--- src/rtl/vta_host_pkg.sv ---
// Shared definitions for the VTA host CSR block: register offsets, CTRL bit positions,
// AXI response codes and channel FSM states.
package vta_host_pkg;

  localparam logic [3:0] OFF_CTRL  = 4'h0;
  localparam logic [3:0] OFF_ECNT  = 4'h4;
  localparam logic [3:0] OFF_ICNT  = 4'h8;
  localparam logic [3:0] OFF_IADDR = 4'hC;

  localparam logic [1:0] IDX_CTRL  = OFF_CTRL[3:2];
  localparam logic [1:0] IDX_ECNT  = OFF_ECNT[3:2];
  localparam logic [1:0] IDX_ICNT  = OFF_ICNT[3:2];
  localparam logic [1:0] IDX_IADDR = OFF_IADDR[3:2];

  localparam int CTRL_START_BIT = 0;
  localparam int CTRL_DONE_BIT  = 1;

  localparam logic [1:0] RESP_OKAY   = 2'b00;
  localparam logic [1:0] RESP_SLVERR = 2'b10;

  typedef enum logic {
    W_IDLE,
    W_RESP
  } wr_state_e;

  typedef enum logic {
    R_IDLE,
    R_DATA
  } rd_state_e;

endpackage

--- src/rtl/vta_host_csr.sv ---
// AXI4-Lite register file driving launch to the VTA core and latching DONE on finish;
// counts busy cycles while START is set.
module vta_host_csr
  import vta_host_pkg::*;
#(
  parameter int ADDR_BITS = 16,
  parameter int DATA_BITS = 32
) (
  input  logic                 clock,
  input  logic                 reset,
  input  logic                 s_awvalid,
  output logic                 s_awready,
  input  logic [ADDR_BITS-1:0] s_awaddr,
  input  logic                 s_wvalid,
  output logic                 s_wready,
  input  logic [DATA_BITS-1:0] s_wdata,
  input  logic [3:0]           s_wstrb,
  output logic                 s_bvalid,
  input  logic                 s_bready,
  output logic [1:0]           s_bresp,
  input  logic                 s_arvalid,
  output logic                 s_arready,
  input  logic [ADDR_BITS-1:0] s_araddr,
  output logic                 s_rvalid,
  input  logic                 s_rready,
  output logic [DATA_BITS-1:0] s_rdata,
  output logic [1:0]           s_rresp,
  output logic                 launch,
  input  logic                 finish,
  output logic [DATA_BITS-1:0] insn_count,
  output logic [DATA_BITS-1:0] insn_addr
);

  function automatic logic [DATA_BITS-1:0] strb_merge(input logic [DATA_BITS-1:0] old_v,
                                                      input logic [DATA_BITS-1:0] new_v,
                                                      input logic [3:0]           strb);
    logic [DATA_BITS-1:0] r;
    r = old_v;
    for (int b = 0; b < 4; b++) begin
      if (strb[b]) r[8*b +: 8] = new_v[8*b +: 8];
    end
    return r;
  endfunction

  wr_state_e            w_state_q;
  rd_state_e            r_state_q;
  logic                 bvalid_q;
  logic                 arready_q;
  logic                 rvalid_q;
  logic [DATA_BITS-1:0] rdata_q;

  logic                 start_q, start_d;
  logic                 done_q, done_d;
  logic [DATA_BITS-1:0] ecnt_q, ecnt_d;
  logic [DATA_BITS-1:0] icnt_q, icnt_d;
  logic [DATA_BITS-1:0] iaddr_q, iaddr_d;

  logic                 wr_fire;
  logic                 wr_mapped;
  logic                 rd_mapped;
  logic [1:0]           wr_idx;
  logic [1:0]           rd_idx;
  logic [DATA_BITS-1:0] rd_val;
  logic                 unused_addr;

  assign wr_mapped   = (s_awaddr[ADDR_BITS-1:4] == '0);
  assign rd_mapped   = (s_araddr[ADDR_BITS-1:4] == '0);
  assign wr_idx      = s_awaddr[3:2];
  assign rd_idx      = s_araddr[3:2];
  assign unused_addr = ^{s_awaddr[1:0], s_araddr[1:0]};

  // Address and data are only taken together, so a write never half-completes.
  assign wr_fire   = !reset && (w_state_q == W_IDLE) && s_awvalid && s_wvalid;
  assign s_awready = wr_fire;
  assign s_wready  = wr_fire;

  assign s_bvalid   = bvalid_q;
  assign s_bresp    = RESP_OKAY;
  assign s_arready  = arready_q;
  assign s_rvalid   = rvalid_q;
  assign s_rdata    = rdata_q;
  assign s_rresp    = RESP_OKAY;
  assign launch     = start_q;
  assign insn_count = icnt_q;
  assign insn_addr  = iaddr_q;

  always_comb begin
    start_d = start_q;
    done_d  = done_q;
    ecnt_d  = start_q ? ecnt_q + DATA_BITS'(1) : ecnt_q;
    icnt_d  = icnt_q;
    iaddr_d = iaddr_q;
    if (wr_fire && wr_mapped) begin
      case (wr_idx)
        IDX_CTRL: begin
          if (s_wstrb[0]) start_d = s_wdata[CTRL_START_BIT];
          if (s_wdata[CTRL_START_BIT]) done_d = 1'b0;
        end
        IDX_ECNT:  ecnt_d  = strb_merge(ecnt_q, s_wdata, s_wstrb);
        IDX_ICNT:  icnt_d  = strb_merge(icnt_q, s_wdata, s_wstrb);
        IDX_IADDR: iaddr_d = strb_merge(iaddr_q, s_wdata, s_wstrb);
        default: ;
      endcase
    end
    // The core's end-of-program indication outranks a racing host write.
    if (finish) begin
      start_d = 1'b0;
      done_d  = 1'b1;
    end
  end

  always_comb begin
    rd_val = '0;
    if (rd_mapped) begin
      case (rd_idx)
        IDX_CTRL: begin
          rd_val[CTRL_START_BIT] = start_q;
          rd_val[CTRL_DONE_BIT]  = done_q;
        end
        IDX_ECNT:  rd_val = ecnt_q;
        IDX_ICNT:  rd_val = icnt_q;
        IDX_IADDR: rd_val = iaddr_q;
        default: ;
      endcase
    end
  end

  always_ff @(posedge clock) begin
    if (reset) begin
      start_q <= 1'b0;
      done_q  <= 1'b0;
      ecnt_q  <= '0;
      icnt_q  <= '0;
      iaddr_q <= '0;
    end else begin
      start_q <= start_d;
      done_q  <= done_d;
      ecnt_q  <= ecnt_d;
      icnt_q  <= icnt_d;
      iaddr_q <= iaddr_d;
    end
  end

  always_ff @(posedge clock) begin
    if (reset) begin
      w_state_q <= W_IDLE;
      bvalid_q  <= 1'b0;
    end else begin
      case (w_state_q)
        W_IDLE: begin
          if (wr_fire) begin
            bvalid_q  <= 1'b1;
            w_state_q <= W_RESP;
          end
        end
        W_RESP: begin
          if (s_bready) begin
            bvalid_q  <= 1'b0;
            w_state_q <= W_IDLE;
          end
        end
      endcase
    end
  end

  // rdata is frozen at the AR handshake so a later write cannot disturb a stalled read.
  always_ff @(posedge clock) begin
    if (reset) begin
      r_state_q <= R_IDLE;
      arready_q <= 1'b0;
      rvalid_q  <= 1'b0;
      rdata_q   <= '0;
    end else begin
      case (r_state_q)
        R_IDLE: begin
          arready_q <= 1'b1;
          if (arready_q && s_arvalid) begin
            arready_q <= 1'b0;
            rvalid_q  <= 1'b1;
            rdata_q   <= rd_val;
            r_state_q <= R_DATA;
          end
        end
        R_DATA: begin
          if (s_rready) begin
            rvalid_q  <= 1'b0;
            arready_q <= 1'b1;
            r_state_q <= R_IDLE;
          end
        end
      endcase
    end
  end

endmodule

--- config.mk ---
export PLATFORM = ihp-sg13g2
export DESIGN_NAME = vta_host_csr
export DESIGN_NICKNAME = d
export VERILOG_FILES = /design/src/rtl/vta_host_pkg.sv /design/src/rtl/vta_host_csr.sv
export SDC_FILE = /design/constraint.sdc
export NUM_CORES = 1
export LEC_CHECK = 0
export ABC_AREA = 0
export ABC_CLOCK_PERIOD_IN_PS = 1550
export CORE_MARGIN = 17
export CORE_UTILIZATION = 57
export CTS_CLUSTER_DIAMETER = 50
export DETAILED_ROUTE_END_ITERATION = 7
export DONT_BUFFER_PORTS = 1
export PLACE_DENSITY = 0.81
export SYNTH_ARGS = -nofsm -noshare
export SYNTH_HDL_FRONTEND = slang
export SYNTH_SLANG_ARGS = --single-unit
--- constraint.sdc ---
create_clock -name clock -period 1.55 [get_ports clock]
set_input_delay 0.3875 -clock clock [delete_from_list [all_inputs] [get_ports clock]]
set_output_delay 0.3875 -clock clock [all_outputs]
set_load 0.005 [all_outputs]
== Yosys cells after proc, flatten, opt, wreduce, memory -nomap -nowiden ==
Index checks and enable logic that the tools add are counted.

* Flip-flop bits (word level): 135
* Word-level logic and storage cells: 93

* $add $sub $neg: 1
* Equality and inequality tests: 14
* Mux-type cells: 29
* Bitwise logic cells: 2
* Reductions and logical operators: 27

{| class="wikitable"
|+ Operators with widths
! cell !! count
|-
| 2-to-1 mux 32 bit || 4
|-
| case mux 30 bit (3 select lines) || 1
|-
| adder 32 x 1 -> 32 bit, second input constant || 1
|-
| 2-to-1 mux 8 bit || 4
|-
| AND reduction 3 bit || 10
|-
| logical NOT 12 bit || 2
|-
| 2-to-1 mux 1 bit || 14
|-
| inequality test 3 bit, second input constant || 4
|-
| case mux 1 bit (2 select lines) || 5
|-
| == test 2 bit, second input constant || 4
|-
| inequality test 2 bit, second input constant || 4
|-
| case mux 2 bit (4 select lines) || 1
|-
| AND reduction 2 bit || 3
|-
| nonzero test 2 bit || 3
|-
| logical AND 1 bit || 5
|-
| == test 2 x 1 -> 1 bit, second input constant || 2
|-
| logical NOT 2 bit || 2
|-
| NOT 1 bit || 2
|-
| OR reduction 2 bit || 1
|-
| logical NOT 1 bit || 1
|}

== Logic depth before layout (Yosys ltp) ==
Gate-level depths: netlist of run 1.

* Depth in word-level cells: 7
* Depth in mapped cells: 9
* Gate-level depth less buffers: 6

== Worst setup path before layout of run 1 ==
OpenSTA, ideal clock, no wires.

* Kind: input to register
* Start point: in s_awaddr[13]
* End point: reg icnt_q[10], in the netlist insn_count[10]
* Data arrival time: 1.380 ns
* Data required time: 1.423 ns
* Setup slack: 0.043 ns
* Stages: 8
* Cells stage by stage: nor4_2 nand4_1 nor2_2 buf_8 and4_1 buf_8 nand2_2 a21oi_2

* Longest elaborated chain between the ends: 3

{| class="wikitable"
|+ RTL lines
! what !! RTL line !! RTL
|-
| start: declaration || vta_host_csr.sv:13 || <nowiki>input logic [ADDR_BITS-1:0] s_awaddr,</nowiki>
|-
| logical NOT 12 bit || vta_host_csr.sv:66 || <nowiki>assign wr_mapped = (s_awaddr[ADDR_BITS-1:4] == '0);</nowiki>
|-
| logical AND 1 bit || vta_host_csr.sv:93 || <nowiki>if (wr_fire && wr_mapped) begin</nowiki>
|-
| AND reduction 3 bit (no source line) || n/a ||
|-
| end signal: assignment || vta_host_csr.sv:139 || <nowiki>icnt_q <= icnt_d;</nowiki>
|-
| end: declaration || vta_host_csr.sv:55 || <nowiki>logic [DATA_BITS-1:0] icnt_q, icnt_d;</nowiki>
|}

Every way passes these cells.
A chain may end at the register's enable or synchronous reset.

== Worst setup path after layout of run 1 ==
* Start point: reg w_state_q
* End point: out s_wready

* Longest elaborated chain between the ends: 4

{| class="wikitable"
|+ RTL lines
! what !! RTL line !! RTL
|-
| start: declaration || vta_host_csr.sv:45 || <nowiki>wr_state_e w_state_q;</nowiki>
|-
| start signal: assignment || vta_host_csr.sv:146 || <nowiki>w_state_q <= W_IDLE;</nowiki>
|-
| start signal: assignment || vta_host_csr.sv:153 || <nowiki>w_state_q <= W_RESP;</nowiki>
|-
| start signal: assignment || vta_host_csr.sv:159 || <nowiki>w_state_q <= W_IDLE;</nowiki>
|-
| NOT 1 bit || n/a ||
|-
| logical AND 1 bit (3 in series) || vta_host_csr.sv:73 || <nowiki>assign wr_fire = !reset && (w_state_q == W_IDLE) && s_awvalid && s_wvalid;</nowiki>
|-
| end: declaration || vta_host_csr.sv:15 || <nowiki>output logic s_wready,</nowiki>
|}

Every way passes these cells.

==> flow_summary.rst, run 1 <==
.. list-table::
   :header-rows: 1

   * - Metric
     - Value
   * - Worst voltage drop across the vdd grid
     - 13.6 mV
   * - Number of nets in the layout
     - around 1100
   * - Total Metal4 wirelength after detailed routing
     - 1280 um
   * - Worst setup SP type
     - register
   * - Number of buffers added on ports
     - 0
   * - Setup violation total in the final timing report
     - 0
   * - Metal4 GRT Util
     - 0.00151
   * - Violations in the final reports
     - fanout limit
   * - Wire length of the first global-routing pass
     - 46600 um
   * - Sequential fraction of the synthesis area
     - 0.488
   * - Max Clk Rate
     - about 710 MHz
   * - Row count
     - 40
   * - Min setup slack post-route
     - 0.136 ns
   * - Power per unit of standard cell area
     - about 580 mW/mm2
   * - # Max-Cap Violations
     - 0
   * - Number of hold violations in the final report
     - 0
   * - Gate count of the mapped netlist
     - between 800 and 900
   * - Critical path data arrival time
     - 1.03 ns
   * - GR Metal3 Demand/Resource
     - 0.177
   * - Number of placed cells counting well taps
     - about 970
   * - Static power due to leakage
     - around 540 nW
   * - Mean Syn Cell Area
     - roughly 16 um2
   * - Placement Cell Area
     - about 0.014 mm2
   * - Area delta synth->final
     - 18.2%
   * - Routed Antenna Nets
     - 0
   * - Placeable Area
     - about 0.023 mm2
   * - Die span in y
     - 188 um
   * - Starting Density
     - 0.583
   * - Initial DRC Count
     - 487
   * - Overall power after layout
     - 9.22 mW
   * - Max Slew Vio Count
     - 0
   * - Pins over their fanout limit
     - 1
   * - Final instance count without filler cells
     - 1025
   * - Number of sinks handled by clock tree synthesis
     - 135
   * - Critical Path RT
     - 1.16 ns
   * - Total Metal3 wirelength after detailed routing
     - 13600 um
   * - Clock transition at path regs
     - roughly 0.02 ns
   * - Final estimated routing congestion in global placement
     - slightly below 0.6
   * - Count of vias placed by the detailed router
     - between 6000 and 7000
   * - Global routing usage on Metal2
     - 0.292
   * - Slew at the pin with the worst max-slew slack
     - 0.274 ns
   * - Boundary Pins
     - around 180
   * - Setup crit end kind
     - output pin
   * - Yosys warns
     - 1
   * - Clock latency on the worst-skew pair
     - 0.37 ns
   * - Unrepaired setup endpoints after global routing
     - false
   * - Finished layout cell area
     - 0.0160 mm2
   * - Tightest slew margin relative to the limit
     - 0.891
   * - DP Wirelength
     - roughly 23000 um
   * - Average wire per cell in the routed design
     - 29.6 um
   * - Sum of negative setup slack
     - 0 ns
   * - Number of fill cells
     - 1122
   * - Most crowded layer after global routing
     - Metal2
   * - Worst hold slack
     - 0.0855 ns
   * - Flops & latches, synth
     - 135
   * - Number of distinct library cells after synthesis
     - 36
   * - Via density per instance
     - approximately 6.4
   * - Wire length on Metal2
     - 15500 um
   * - Layout cell share with drive strength beyond 1
     - 0.124
   * - Ant diodes
     - 0
   * - Utilization after layout
     - 0.689
   * - CTS Buffer Depth
     - 3
   * - Tcrit/Tclk final
     - 0.912
   * - Cell chosen for the clock root
     - sg13g2_buf_8
   * - Count of TritonRoute iterations in the first routing pass
     - 5
   * - Setup Crit Path Kind
     - reg -> out
   * - Outcome
     - finished, violations left
   * - DIE AREA
     - 0.0354 mm2
   * - Path category of the worst min-delay check
     - in -> reg
   * - Initial antenna violation count
     - 0
   * - TritonCTS clock tree
     - built
   * - CTS buffer count
     - approximately 50
   * - Maximum fanout along the worst path
     - 3
   * - Setup WS pre-CTS
     - -0.141 ns
   * - Setup clock skew after layout
     - 0.0143 ns
   * - Overall global routing resource usage
     - 0.114
   * - Final min period
     - approximately 1.4 ns
   * - Count of H-tree levels built during CTS
     - 5
   * - Remaining design rule violation count
     - 0
   * - Maximum number of pins on one net before global-route repair
     - 128
   * - Via count of the first global-routing pass
     - roughly 6500
   * - Total wire length
     - 30400 um
   * - Main flop type after synthesis
     - sg13g2_dfrbpq_1
   * - Die Wd
     - 188 um
   * - Total standard cell area after synthesis
     - ~0.014 mm2
   * - Total global routing overflow
     - 0
   * - Number of well taps
     - 0
[cells in the mapped netlist (3+ instances only)]
cell type        count  share of area
sg13g2_a21oi_1      73          0.049
sg13g2_a21oi_2      16          0.017
sg13g2_a221oi_1      9         0.0096
sg13g2_a22oi_1      76          0.061
sg13g2_and2_1       19          0.013
sg13g2_and3_1        4         0.0038
sg13g2_and4_1       21          0.023
sg13g2_buf_1        49          0.026
sg13g2_buf_2        18          0.012
sg13g2_buf_4        13          0.014
sg13g2_buf_8         6          0.010
sg13g2_dfrbpq_1    135           0.49
sg13g2_inv_1        42          0.017
sg13g2_mux2_1       34          0.046
sg13g2_nand2_1     131          0.070
sg13g2_nand2_2      17          0.014
sg13g2_nand2b_1      6         0.0040
sg13g2_nand3_1       9         0.0060
sg13g2_nand4_1      22          0.018
sg13g2_nor2_1       62          0.033
sg13g2_nor2_2        3         0.0024
sg13g2_nor2b_1       4         0.0027
sg13g2_nor3_1       14         0.0094
sg13g2_nor4_1       12         0.0096
sg13g2_nor4_2        5         0.0080
sg13g2_o21ai_1      25          0.017
[layout make-up]
class	count	area [um2]	area share
multi-input cells	575	5840	0.365
clock inverters	7	38.1	0.00238
flip-flops and latches	135	6610	0.413
tie cells	139	1010	0.0630
inverters	42	229	0.0143
clock buffers	49	1500	0.0939
repair buffers	78	773	0.0483
[flip-flops by register name, summed over array words and instances (netlist names)]
signal and flops:
insn_count 32, s_rdata 32, insn_addr 32, s_bvalid 1
s_rvalid 1, r_state_q 1, s_arready 1, launch 1
ecnt_q 32, w_state_q 1, done_q 1
[routing by layer]
layer / part of all wire / vias up
Metal4: 0.042 / 2
Metal3: 0.45 / 223
Metal5: 0.00053 / -
Metal1: - / 3281
Metal2: 0.51 / 3018
[where the power goes]
part | total (mW) | switching, mW | internal (mW)
Clock | 4.36 | 1.29 | 3.07
Sequential | 4.74 | 0.00501 | 4.73
Combinational | 0.122 | 0.0825 | 0.0391
Total | 9.22 | 1.38 | 7.84
[layout by cell type, fill, tap and decap left out, drive strengths merged, types with 4 or more instances in the layout]
cell type / count
mux2: 34
a21oi: 89
nor2b: 4
o21ai: 25
dfrbpq: 135
tiehi: 135
and2: 20
nor4: 17
and4: 21
and3: 4
tielo: 4
buf: 127
inv: 49
nand2b: 6
nor3: 16
nor2: 65
nand3: 9
nand4: 22
a221oi: 9
a22oi: 76
nand2: 148
[kinds of logic after synthesis]
kind of cell / synth area share
other: 0.00107
multiplexers: 0.0512
AO/OA/AOI/OAI: 0.155
flip-flops: 0.488
buffers and inverters: 0.0796
AND/OR/NAND/NOR: 0.225
[path summary, 6_finish.rpt]
check,slack (ns),startpoint,end,cells past startpoint
max,0.14,w_state_q$_SDFF_PP0_,s_wready,5
max reg2reg,0.14,ecnt_q[10]$_SDFFE_PP0P_,ecnt_q[31]$_SDFFE_PP0P_,7
min reg2reg,0.30,r_state_q$_SDFF_PP0_,s_rvalid$_SDFFE_PP0P_,1
min,0.09,reset,insn_addr[11]$_SDFFE_PP0P_,1
[critical path: stages (launching register included)]
cell and delay [ns]:
sg13g2_dfrbpq_1 0.19, sg13g2_nor2_1 0.11, sg13g2_buf_1 0.10, sg13g2_nand3_1 0.09, sg13g2_buf_1 0.11, sg13g2_inv_1 0.07
[repair_timing]
item	4_1_cts	5_1_grt
setup buffers	0	3
hold buffers	0	0
endpoints found under the setup margin	0	11
gates resized for setup	0	2
(Power assumes the default switching activity.)
==> run 2: changes to the inputs <==
- ABC_CLOCK_PERIOD_IN_PS: 1550 -> 1400
- CORE_UTILIZATION: 57 -> 45
- PLACE_DENSITY: 0.81 -> 0.65
- clock period: 1.55 -> 1.4 ns (I/O delays scaled with it)
==> flow_summary.rst, run 2 (synthesis gave the netlist of run 1 again) <==
.. list-table::
   :header-rows: 1

   * - Metric
     - Value
   * - Outcome
     - finished, violations left
   * - Violations in the final reports
     - fanout limit, setup timing
   * - Final instance count without filler cells
     - between 1000 and 1500
   * - Critical Path RT
     - roughly 1.6 ns
   * - TritonCTS clock tree
     - built
   * - Crit-path max cell delay
     - 0.19 ns
   * - Maximum number of pins on one net before global-route repair
     - 128
   * - Initial DRC Count
     - ~380
   * - DIE AREA
     - 0.0431 mm2
   * - Count of H-tree levels built during CTS
     - 5
   * - Remaining design rule violation count
     - 0
   * - Cell chosen for the clock root
     - sg13g2_buf_8
   * - Wire length of the first global-routing pass
     - 48500 um
   * - # Max-Cap Violations
     - 0
   * - Register-to-Register Setup Slack
     - -0.009 ns
   * - Most frequent standard cell in the layout excluding fill and tap cells
     - sg13g2_tiehi
   * - Path category of the worst min-delay check
     - in -> reg
   * - Setup violation total in the final timing report
     - 1
   * - Clock latency on the worst-skew pair
     - 0.37 ns
   * - Area delta synth->final
     - 22.4%
   * - Total global routing overflow
     - 0
   * - Finished layout cell area
     - 0.0166 mm2
   * - Overall global routing resource usage
     - 0.0997
   * - Worst path slowest cell
     - sg13g2_dfrbpq_2
   * - Layout cell share with drive strength beyond 1
     - 0.147
   * - Ant diodes
     - 0
   * - CP cell instances
     - nor2_2, nand4_1, buf_1, nor4_2, buf_2, buf_8, nor2_2, buf_1, a221oi_1, nor4_2
   * - Starting Density
     - 0.461
   * - Setup Crit Path Kind
     - reg -> reg
   * - Worst hold slack
     - 0.0484 ns
   * - Hold buffers post-CTS
     - 0
   * - Number of buffers added on ports
     - 0
   * - Setup WS pre-CTS
     - -0.221 ns
   * - Row count
     - 45
   * - Utilization after layout
     - 0.564
   * - Power per unit of standard cell area
     - roughly 620 mW/mm2
   * - Tightest slew margin relative to the limit
     - 0.914
   * - Final estimated routing congestion in global placement
     - 0.554
   * - Via density per instance
     - 6.20
   * - Internal power
     - 8.69 mW
   * - Slew at the pin with the worst max-slew slack
     - roughly 0.22 ns
   * - CP delay by family, top
     - simple AND/OR/NAND/NOR gates
   * - Clock transition at path regs
     - 0.03 ns
   * - Top library cells by usage in the layout, fill and taps aside
     - 135 x sg13g2_tiehi, 134 x sg13g2_dfrbpq_1, 129 x sg13g2_nand2_1
   * - Max Clk Rate
     - around 700 MHz
   * - Die span in y
     - 208 um
   * - End point of the critical path
     - ecnt_q[12]$_SDFFE_PP0P_
   * - Final min period
     - 1.41 ns
   * - Routed Antenna Nets
     - 0
   * - Combinational Power Share
     - 0.014
   * - Max Slew Vio Count
     - 0
   * - Number of nets in the layout
     - 1138
   * - Min setup slack post-route
     - -0.00906 ns
   * - Switching fraction of total power
     - 0.152
   * - CTS Buffer Depth
     - 3
   * - Pins over their fanout limit
     - 1
   * - Critical path data arrival time
     - 1.65 ns
   * - Setup crit end kind
     - register
   * - Source of the critical timing path
     - w_state_q$_SDFF_PP0_
   * - Worst voltage drop across the vdd grid
     - 11.5 mV
   * - Average wire per cell in the routed design
     - 30.6 um
   * - Setup clock skew after layout
     - around 0.0060 ns
   * - Reg2Reg Capture Point
     - ecnt_q[12]$_SDFFE_PP0P_
   * - Critical register-to-register path startpoint
     - w_state_q$_SDFF_PP0_
   * - Clock share of power
     - 0.474
   * - Cells on worst reg2reg path
     - 10
   * - Initial antenna violation count
     - 0
   * - Number of sinks handled by clock tree synthesis
     - roughly 140
   * - Number of hold violations in the final report
     - 0
   * - Static power due to leakage
     - 891 nW
   * - CTS buffer count
     - 49
   * - Die Wd
     - between 200 and 250 um
   * - Via count of the first global-routing pass
     - between 6000 and 7000
   * - Net switching power
     - 1.55 mW
   * - Unrepaired setup endpoints after global routing
     - true
   * - Number of placed cells counting well taps
     - 995
   * - Number of fill cells
     - 1608
   * - Total wire length
     - approximately 33000 um
   * - CP bufs+invs
     - 4
   * - Worst setup SP type
     - register
   * - Part of the power in registers
     - 0.512
   * - Number of well taps
     - 0
   * - Placeable Area
     - roughly 0.03 mm2
   * - Maximum fanout along the worst path
     - 8
   * - Tcrit/Tclk final
     - 1.01
   * - Count of TritonRoute iterations in the first routing pass
     - 5
   * - Boundary Pins
     - 182
   * - DP Wirelength
     - 24100 um
   * - Placement Cell Area
     - ~0.015 mm2
   * - Count of vias placed by the detailed router
     - 6613
   * - Number of cells on the critical path
     - 10
run 2: metal layers:
metal / vias to the layer above / track usage / wire length [um]
Metal1: 3375 / - / -
Metal2: 3040 / 0.244 / 16800
Metal3: 187 / 0.163 / 14700
Metal4: 11 / 0.000206 / 1090
Metal5: - / 0 / 78
run 2: worst min path at each step:
stage | startpoint | endpoint | slack [ns] | cells past startpoint
6_report | reset | insn_addr[12]$_SDFFE_PP0P_ | 0.05 | 1
5_1_grt | s_rready | s_rvalid$_SDFFE_PP0P_ | 0.04 | 1
4_1_cts | s_rready | s_rvalid$_SDFFE_PP0P_ | 0.05 | 1
3_5_place_dp | done_q$_SDFFE_PP0P_ | done_q$_SDFFE_PP0P_ | 0.31 | 2
3_3_place_gp | done_q$_SDFFE_PP0P_ | done_q$_SDFFE_PP0P_ | 0.30 | 2
2_1_floorplan | r_state_q$_SDFF_PP0_ | s_rvalid$_SDFFE_PP0P_ | 0.28 | 1
run 2: layout make-up:
| class | count | area [um2] | area share |
|---|---|---|---|
| clock buffer | 49 | 1500 | 0.0908 |
| clock inverter | 7 | 38.1 | 0.00230 |
| inverter | 42 | 229 | 0.0138 |
| multi-input combinational | 575 | 5920 | 0.357 |
| sequential | 135 | 6620 | 0.399 |
| tie | 139 | 1010 | 0.0609 |
| timing repair buffer | 120 | 1260 | 0.0758 |
run 2: repair_timing:
| action | in CTS | in global routing |
|---|---|---|
| gates resized for setup | 0 | 20 |
| setup buffers | 1 | 15 |
| pin swaps | 1 | 22 |
| endpoints found under the setup margin | 2 | 45 |
run 2: worst register-to-register path: stages (launching register included):
cell and delay, ns:
sg13g2_dfrbpq_2 0.19, sg13g2_nor2_2 0.06, sg13g2_nand4_1 0.14, sg13g2_buf_1 0.11
sg13g2_nor4_2 0.16, sg13g2_buf_2 0.12, sg13g2_buf_8 0.09, sg13g2_nor2_2 0.06
sg13g2_buf_1 0.08, sg13g2_a221oi_1 0.19, sg13g2_nor4_2 0.09
run 2: power by group through the flow:
stage | registers (mW) | clock network, mW | logic [mW]
finish | 5.25 | 4.85 | 0.144
global route | 5.24 | 5.08 | 0.162
CTS | 5.24 | 4.89 | 0.134
detailed placement | 5.29 | 0 | 0.133
global placement | 5.29 | 0 | 0.132
floorplan | 5.29 | 0 | 0.165
run 2: metrics by stage:
stage | TNS [ns] | power, mW
6_report | -0.00906 | 10.2
5_1_grt | -0.428 | 10.5
4_1_cts | 0 | 10.3
3_5_place_dp | -11.50 | 5.42
3_3_place_gp | -10.39 | 5.42
2_1_floorplan | -0.331 | 5.45
==> run 3: changes to the inputs <==
- CORE_UTILIZATION: 45 -> 55
- PLACE_DENSITY: 0.65 -> 0.76
==> flow_summary.rst, run 3 (synthesis gave the netlist of run 1 again) <==
.. list-table::
   :header-rows: 1

   * - Metric
     - Value
   * - Layout cell share with drive strength beyond 1
     - 0.143
   * - Metal4 GRT Util
     - 0
   * - Overall power after layout
     - 10.2 mW
   * - Boundary Pins
     - 182
   * - Most crowded layer after global routing
     - Metal2
   * - Number of buffers added on ports
     - 0
   * - Critical register-to-register path startpoint
     - w_state_q$_SDFF_PP0_
   * - Clock latency on the worst-skew pair
     - 0.37 ns
   * - Initial antenna violation count
     - 0
   * - Number of hold violations in the final report
     - 0
   * - # Max-Cap Violations
     - 0
   * - Top library cells by usage in the layout, fill and taps aside
     - 135 x sg13g2_tiehi, 134 x sg13g2_dfrbpq_1, 129 x sg13g2_nand2_1
   * - Number of sinks handled by clock tree synthesis
     - around 140
   * - DP Wirelength
     - between 20000 and 25000 um
   * - Violations in the final reports
     - fanout limit
   * - Final estimated routing congestion in global placement
     - 0.596
   * - Internal power
     - 8.68 mW
   * - Number of nets in the layout
     - around 1100
   * - Clock transition at path regs
     - 0.03 ns
   * - Average wire per cell in the routed design
     - 29.3 um
   * - Count of vias placed by the detailed router
     - 6568
   * - Die span in y
     - approximately 190 um
   * - GR Metal3 Demand/Resource
     - 0.181
   * - Worst min-delay path endpoint
     - insn_count[11]$_SDFFE_PP0P_
   * - Hold buffers post-CTS
     - 0
   * - Number of fill cells
     - 1161
   * - CTS buffer count
     - 49
   * - Reg2Reg Capture Point
     - ecnt_q[4]$_SDFFE_PP0P_
   * - Total global routing overflow
     - 0
   * - Pins over their fanout limit
     - 1
   * - Unrepaired setup endpoints after global routing
     - true
   * - Launch instance of the worst min-delay path
     - reset
   * - Setup crit end kind
     - register
   * - Via density per instance
     - 6.23
   * - Routed Antenna Nets
     - 0
   * - TritonCTS clock tree
     - built
   * - Part of the power in registers
     - 0.514
   * - Min-Delay Path Depth
     - 1
   * - Power per unit of standard cell area
     - 622 mW/mm2
   * - Worst voltage drop across the vdd grid
     - ~6.5 mV
   * - Combinational Power Share
     - 0.013
   * - Cell chosen for the clock root
     - sg13g2_buf_8
   * - Initial DRC Count
     - 480
   * - Count of H-tree levels built during CTS
     - 5
   * - Net switching power
     - about 1.5 mW
   * - CTS Buffer Depth
     - 3
   * - Final min period
     - 1.36 ns
   * - Critical path data arrival time
     - 1.61 ns
   * - Placeable Area
     - 0.0243 mm2
   * - Worst setup SP type
     - register
   * - Tightest slew margin relative to the limit
     - 0.917
   * - Via count of the first global-routing pass
     - 6427
   * - Area delta synth->final
     - 21.2%
   * - Register-to-Register Setup Slack
     - 0.04 ns
   * - Starting Density
     - 0.559
   * - Most frequent standard cell in the layout excluding fill and tap cells
     - sg13g2_tiehi
   * - Die Wd
     - 191 um
   * - Setup Crit Path Kind
     - reg -> reg
   * - Ant diodes
     - 0
   * - Switching fraction of total power
     - 0.149
   * - Maximum fanout along the worst path
     - 6
   * - Maximum number of pins on one net before global-route repair
     - around 130
   * - Max Slew Vio Count
     - 0
   * - DIE AREA
     - 0.0365 mm2
   * - Static power due to leakage
     - 588 nW
   * - Setup violation total in the final timing report
     - 0
   * - Overall global routing resource usage
     - 0.112
   * - Row count
     - 41
   * - Cells on worst reg2reg path
     - 10
   * - Count of TritonRoute iterations in the first routing pass
     - 4
   * - Tcrit/Tclk final
     - 0.970
   * - Setup clock skew after layout
     - about 0.015 ns
   * - Total area of multi-input combinational cells
     - 0.00590 mm2
   * - Critical Path RT
     - 1.65 ns
   * - Clock share of power
     - 0.472
   * - Outcome
     - finished, violations left
   * - Sequential cell area
     - 0.00662 mm2
   * - Slew at the pin with the worst max-slew slack
     - 0.208 ns
   * - Wire length of the first global-routing pass
     - 46500 um
   * - Global routing usage on Metal2
     - 0.278
   * - Finished layout cell area
     - 0.0164 mm2
   * - Path category of the worst min-delay check
     - in -> reg
   * - Number of well taps
     - 0
   * - Remaining design rule violation count
     - 0
   * - Total wire length
     - 30900 um
   * - Placement Cell Area
     - roughly 0.015 mm2
   * - Max Clk Rate
     - about 740 MHz
==> run 3: worst max-delay path by stage <==
stage | startpoint | to | slack (ns) | depth (start not counted)
floorplan | s_awaddr[4] | insn_count[10]$_SDFFE_PP0P_ | -0.02 | 8
global placement | s_awaddr[4] | ecnt_q[3]$_SDFFE_PP0P_ | -0.18 | 8
detailed placement | s_awaddr[4] | insn_addr[24]$_SDFFE_PP0P_ | -0.23 | 8
CTS | w_state_q$_SDFF_PP0_ | insn_addr[24]$_SDFFE_PP0P_ | 0.03 | 8
global route | w_state_q$_SDFF_PP0_ | ecnt_q[18]$_SDFFE_PP0P_ | -0.01 | 9
finish | w_state_q$_SDFF_PP0_ | ecnt_q[4]$_SDFFE_PP0P_ | 0.04 | 10
==> run 3: stage by stage <==
stage,hold slack [ns],cells,utilization,setup TNS (ns),setup slack [ns]
floorplan,0.279,977,-,-0.331,-0.0248
global placement,0.292,991,0.608,-10.34,-0.177
detailed placement,0.300,991,0.608,-12.10,-0.233
CTS,0.0392,1048,0.672,0,0.0275
global route,0.0307,1055,0.677,-0.0412,-0.0147
finish,0.0520,1055,0.677,0,0.0424
==> run 3: final cells by class <==
| class | instances | area share |
|---|---|---|
| multi-input cells | 575 | 0.359 |
| tie cells | 139 | 0.0615 |
| clock buffers | 49 | 0.0916 |
| repair buffers | 108 | 0.0683 |
| inverters | 42 | 0.0139 |
| flip-flops and latches | 135 | 0.403 |
| clock inverters | 7 | 0.00232 |
==> run 3: timing repair <==
| action | 4_1_cts | 5_1_grt |
|---|---|---|
| pin swaps | 1 | 15 |
| hold endpoints to repair | 0 | 0 |
| setup buffers | 1 | 7 |
| resized for setup | 0 | 14 |
| setup endpoints to repair | 2 | 22 |
==> run 3: layer usage <==
metal | routed length [um] | part of all wire | vias up
Metal3 | 13900 | 0.45 | 190
Metal1 | - | - | 3351
Metal2 | 15900 | 0.52 | 3025
Metal4 | 1060 | 0.034 | 2
Metal5 | 26 | 0.00084 | -
==> run 3: power by group through the flow <==
| stage | logic, mW | clock network (mW) | registers, mW |
|---|---|---|---|
| 2_1_floorplan | 0.165 | 0 | 5.29 |
| 3_3_place_gp | 0.125 | 0 | 5.29 |
| 3_5_place_dp | 0.127 | 0 | 5.29 |
| 4_1_cts | 0.128 | 4.85 | 5.25 |
| 5_1_grt | 0.153 | 5.05 | 5.24 |
| 6_report | 0.137 | 4.82 | 5.25 |
==> run 3: critical path, cell delays in order (launching register included) <==
cell             delay (ns)
sg13g2_dfrbpq_2        0.19
sg13g2_nor2_2          0.06
sg13g2_nand4_1         0.13
sg13g2_buf_2           0.12
sg13g2_nor4_2          0.19
sg13g2_buf_2           0.13
sg13g2_and2_2          0.11
sg13g2_buf_8           0.08
sg13g2_buf_2           0.08
sg13g2_a22oi_1         0.08
sg13g2_a21oi_1         0.07
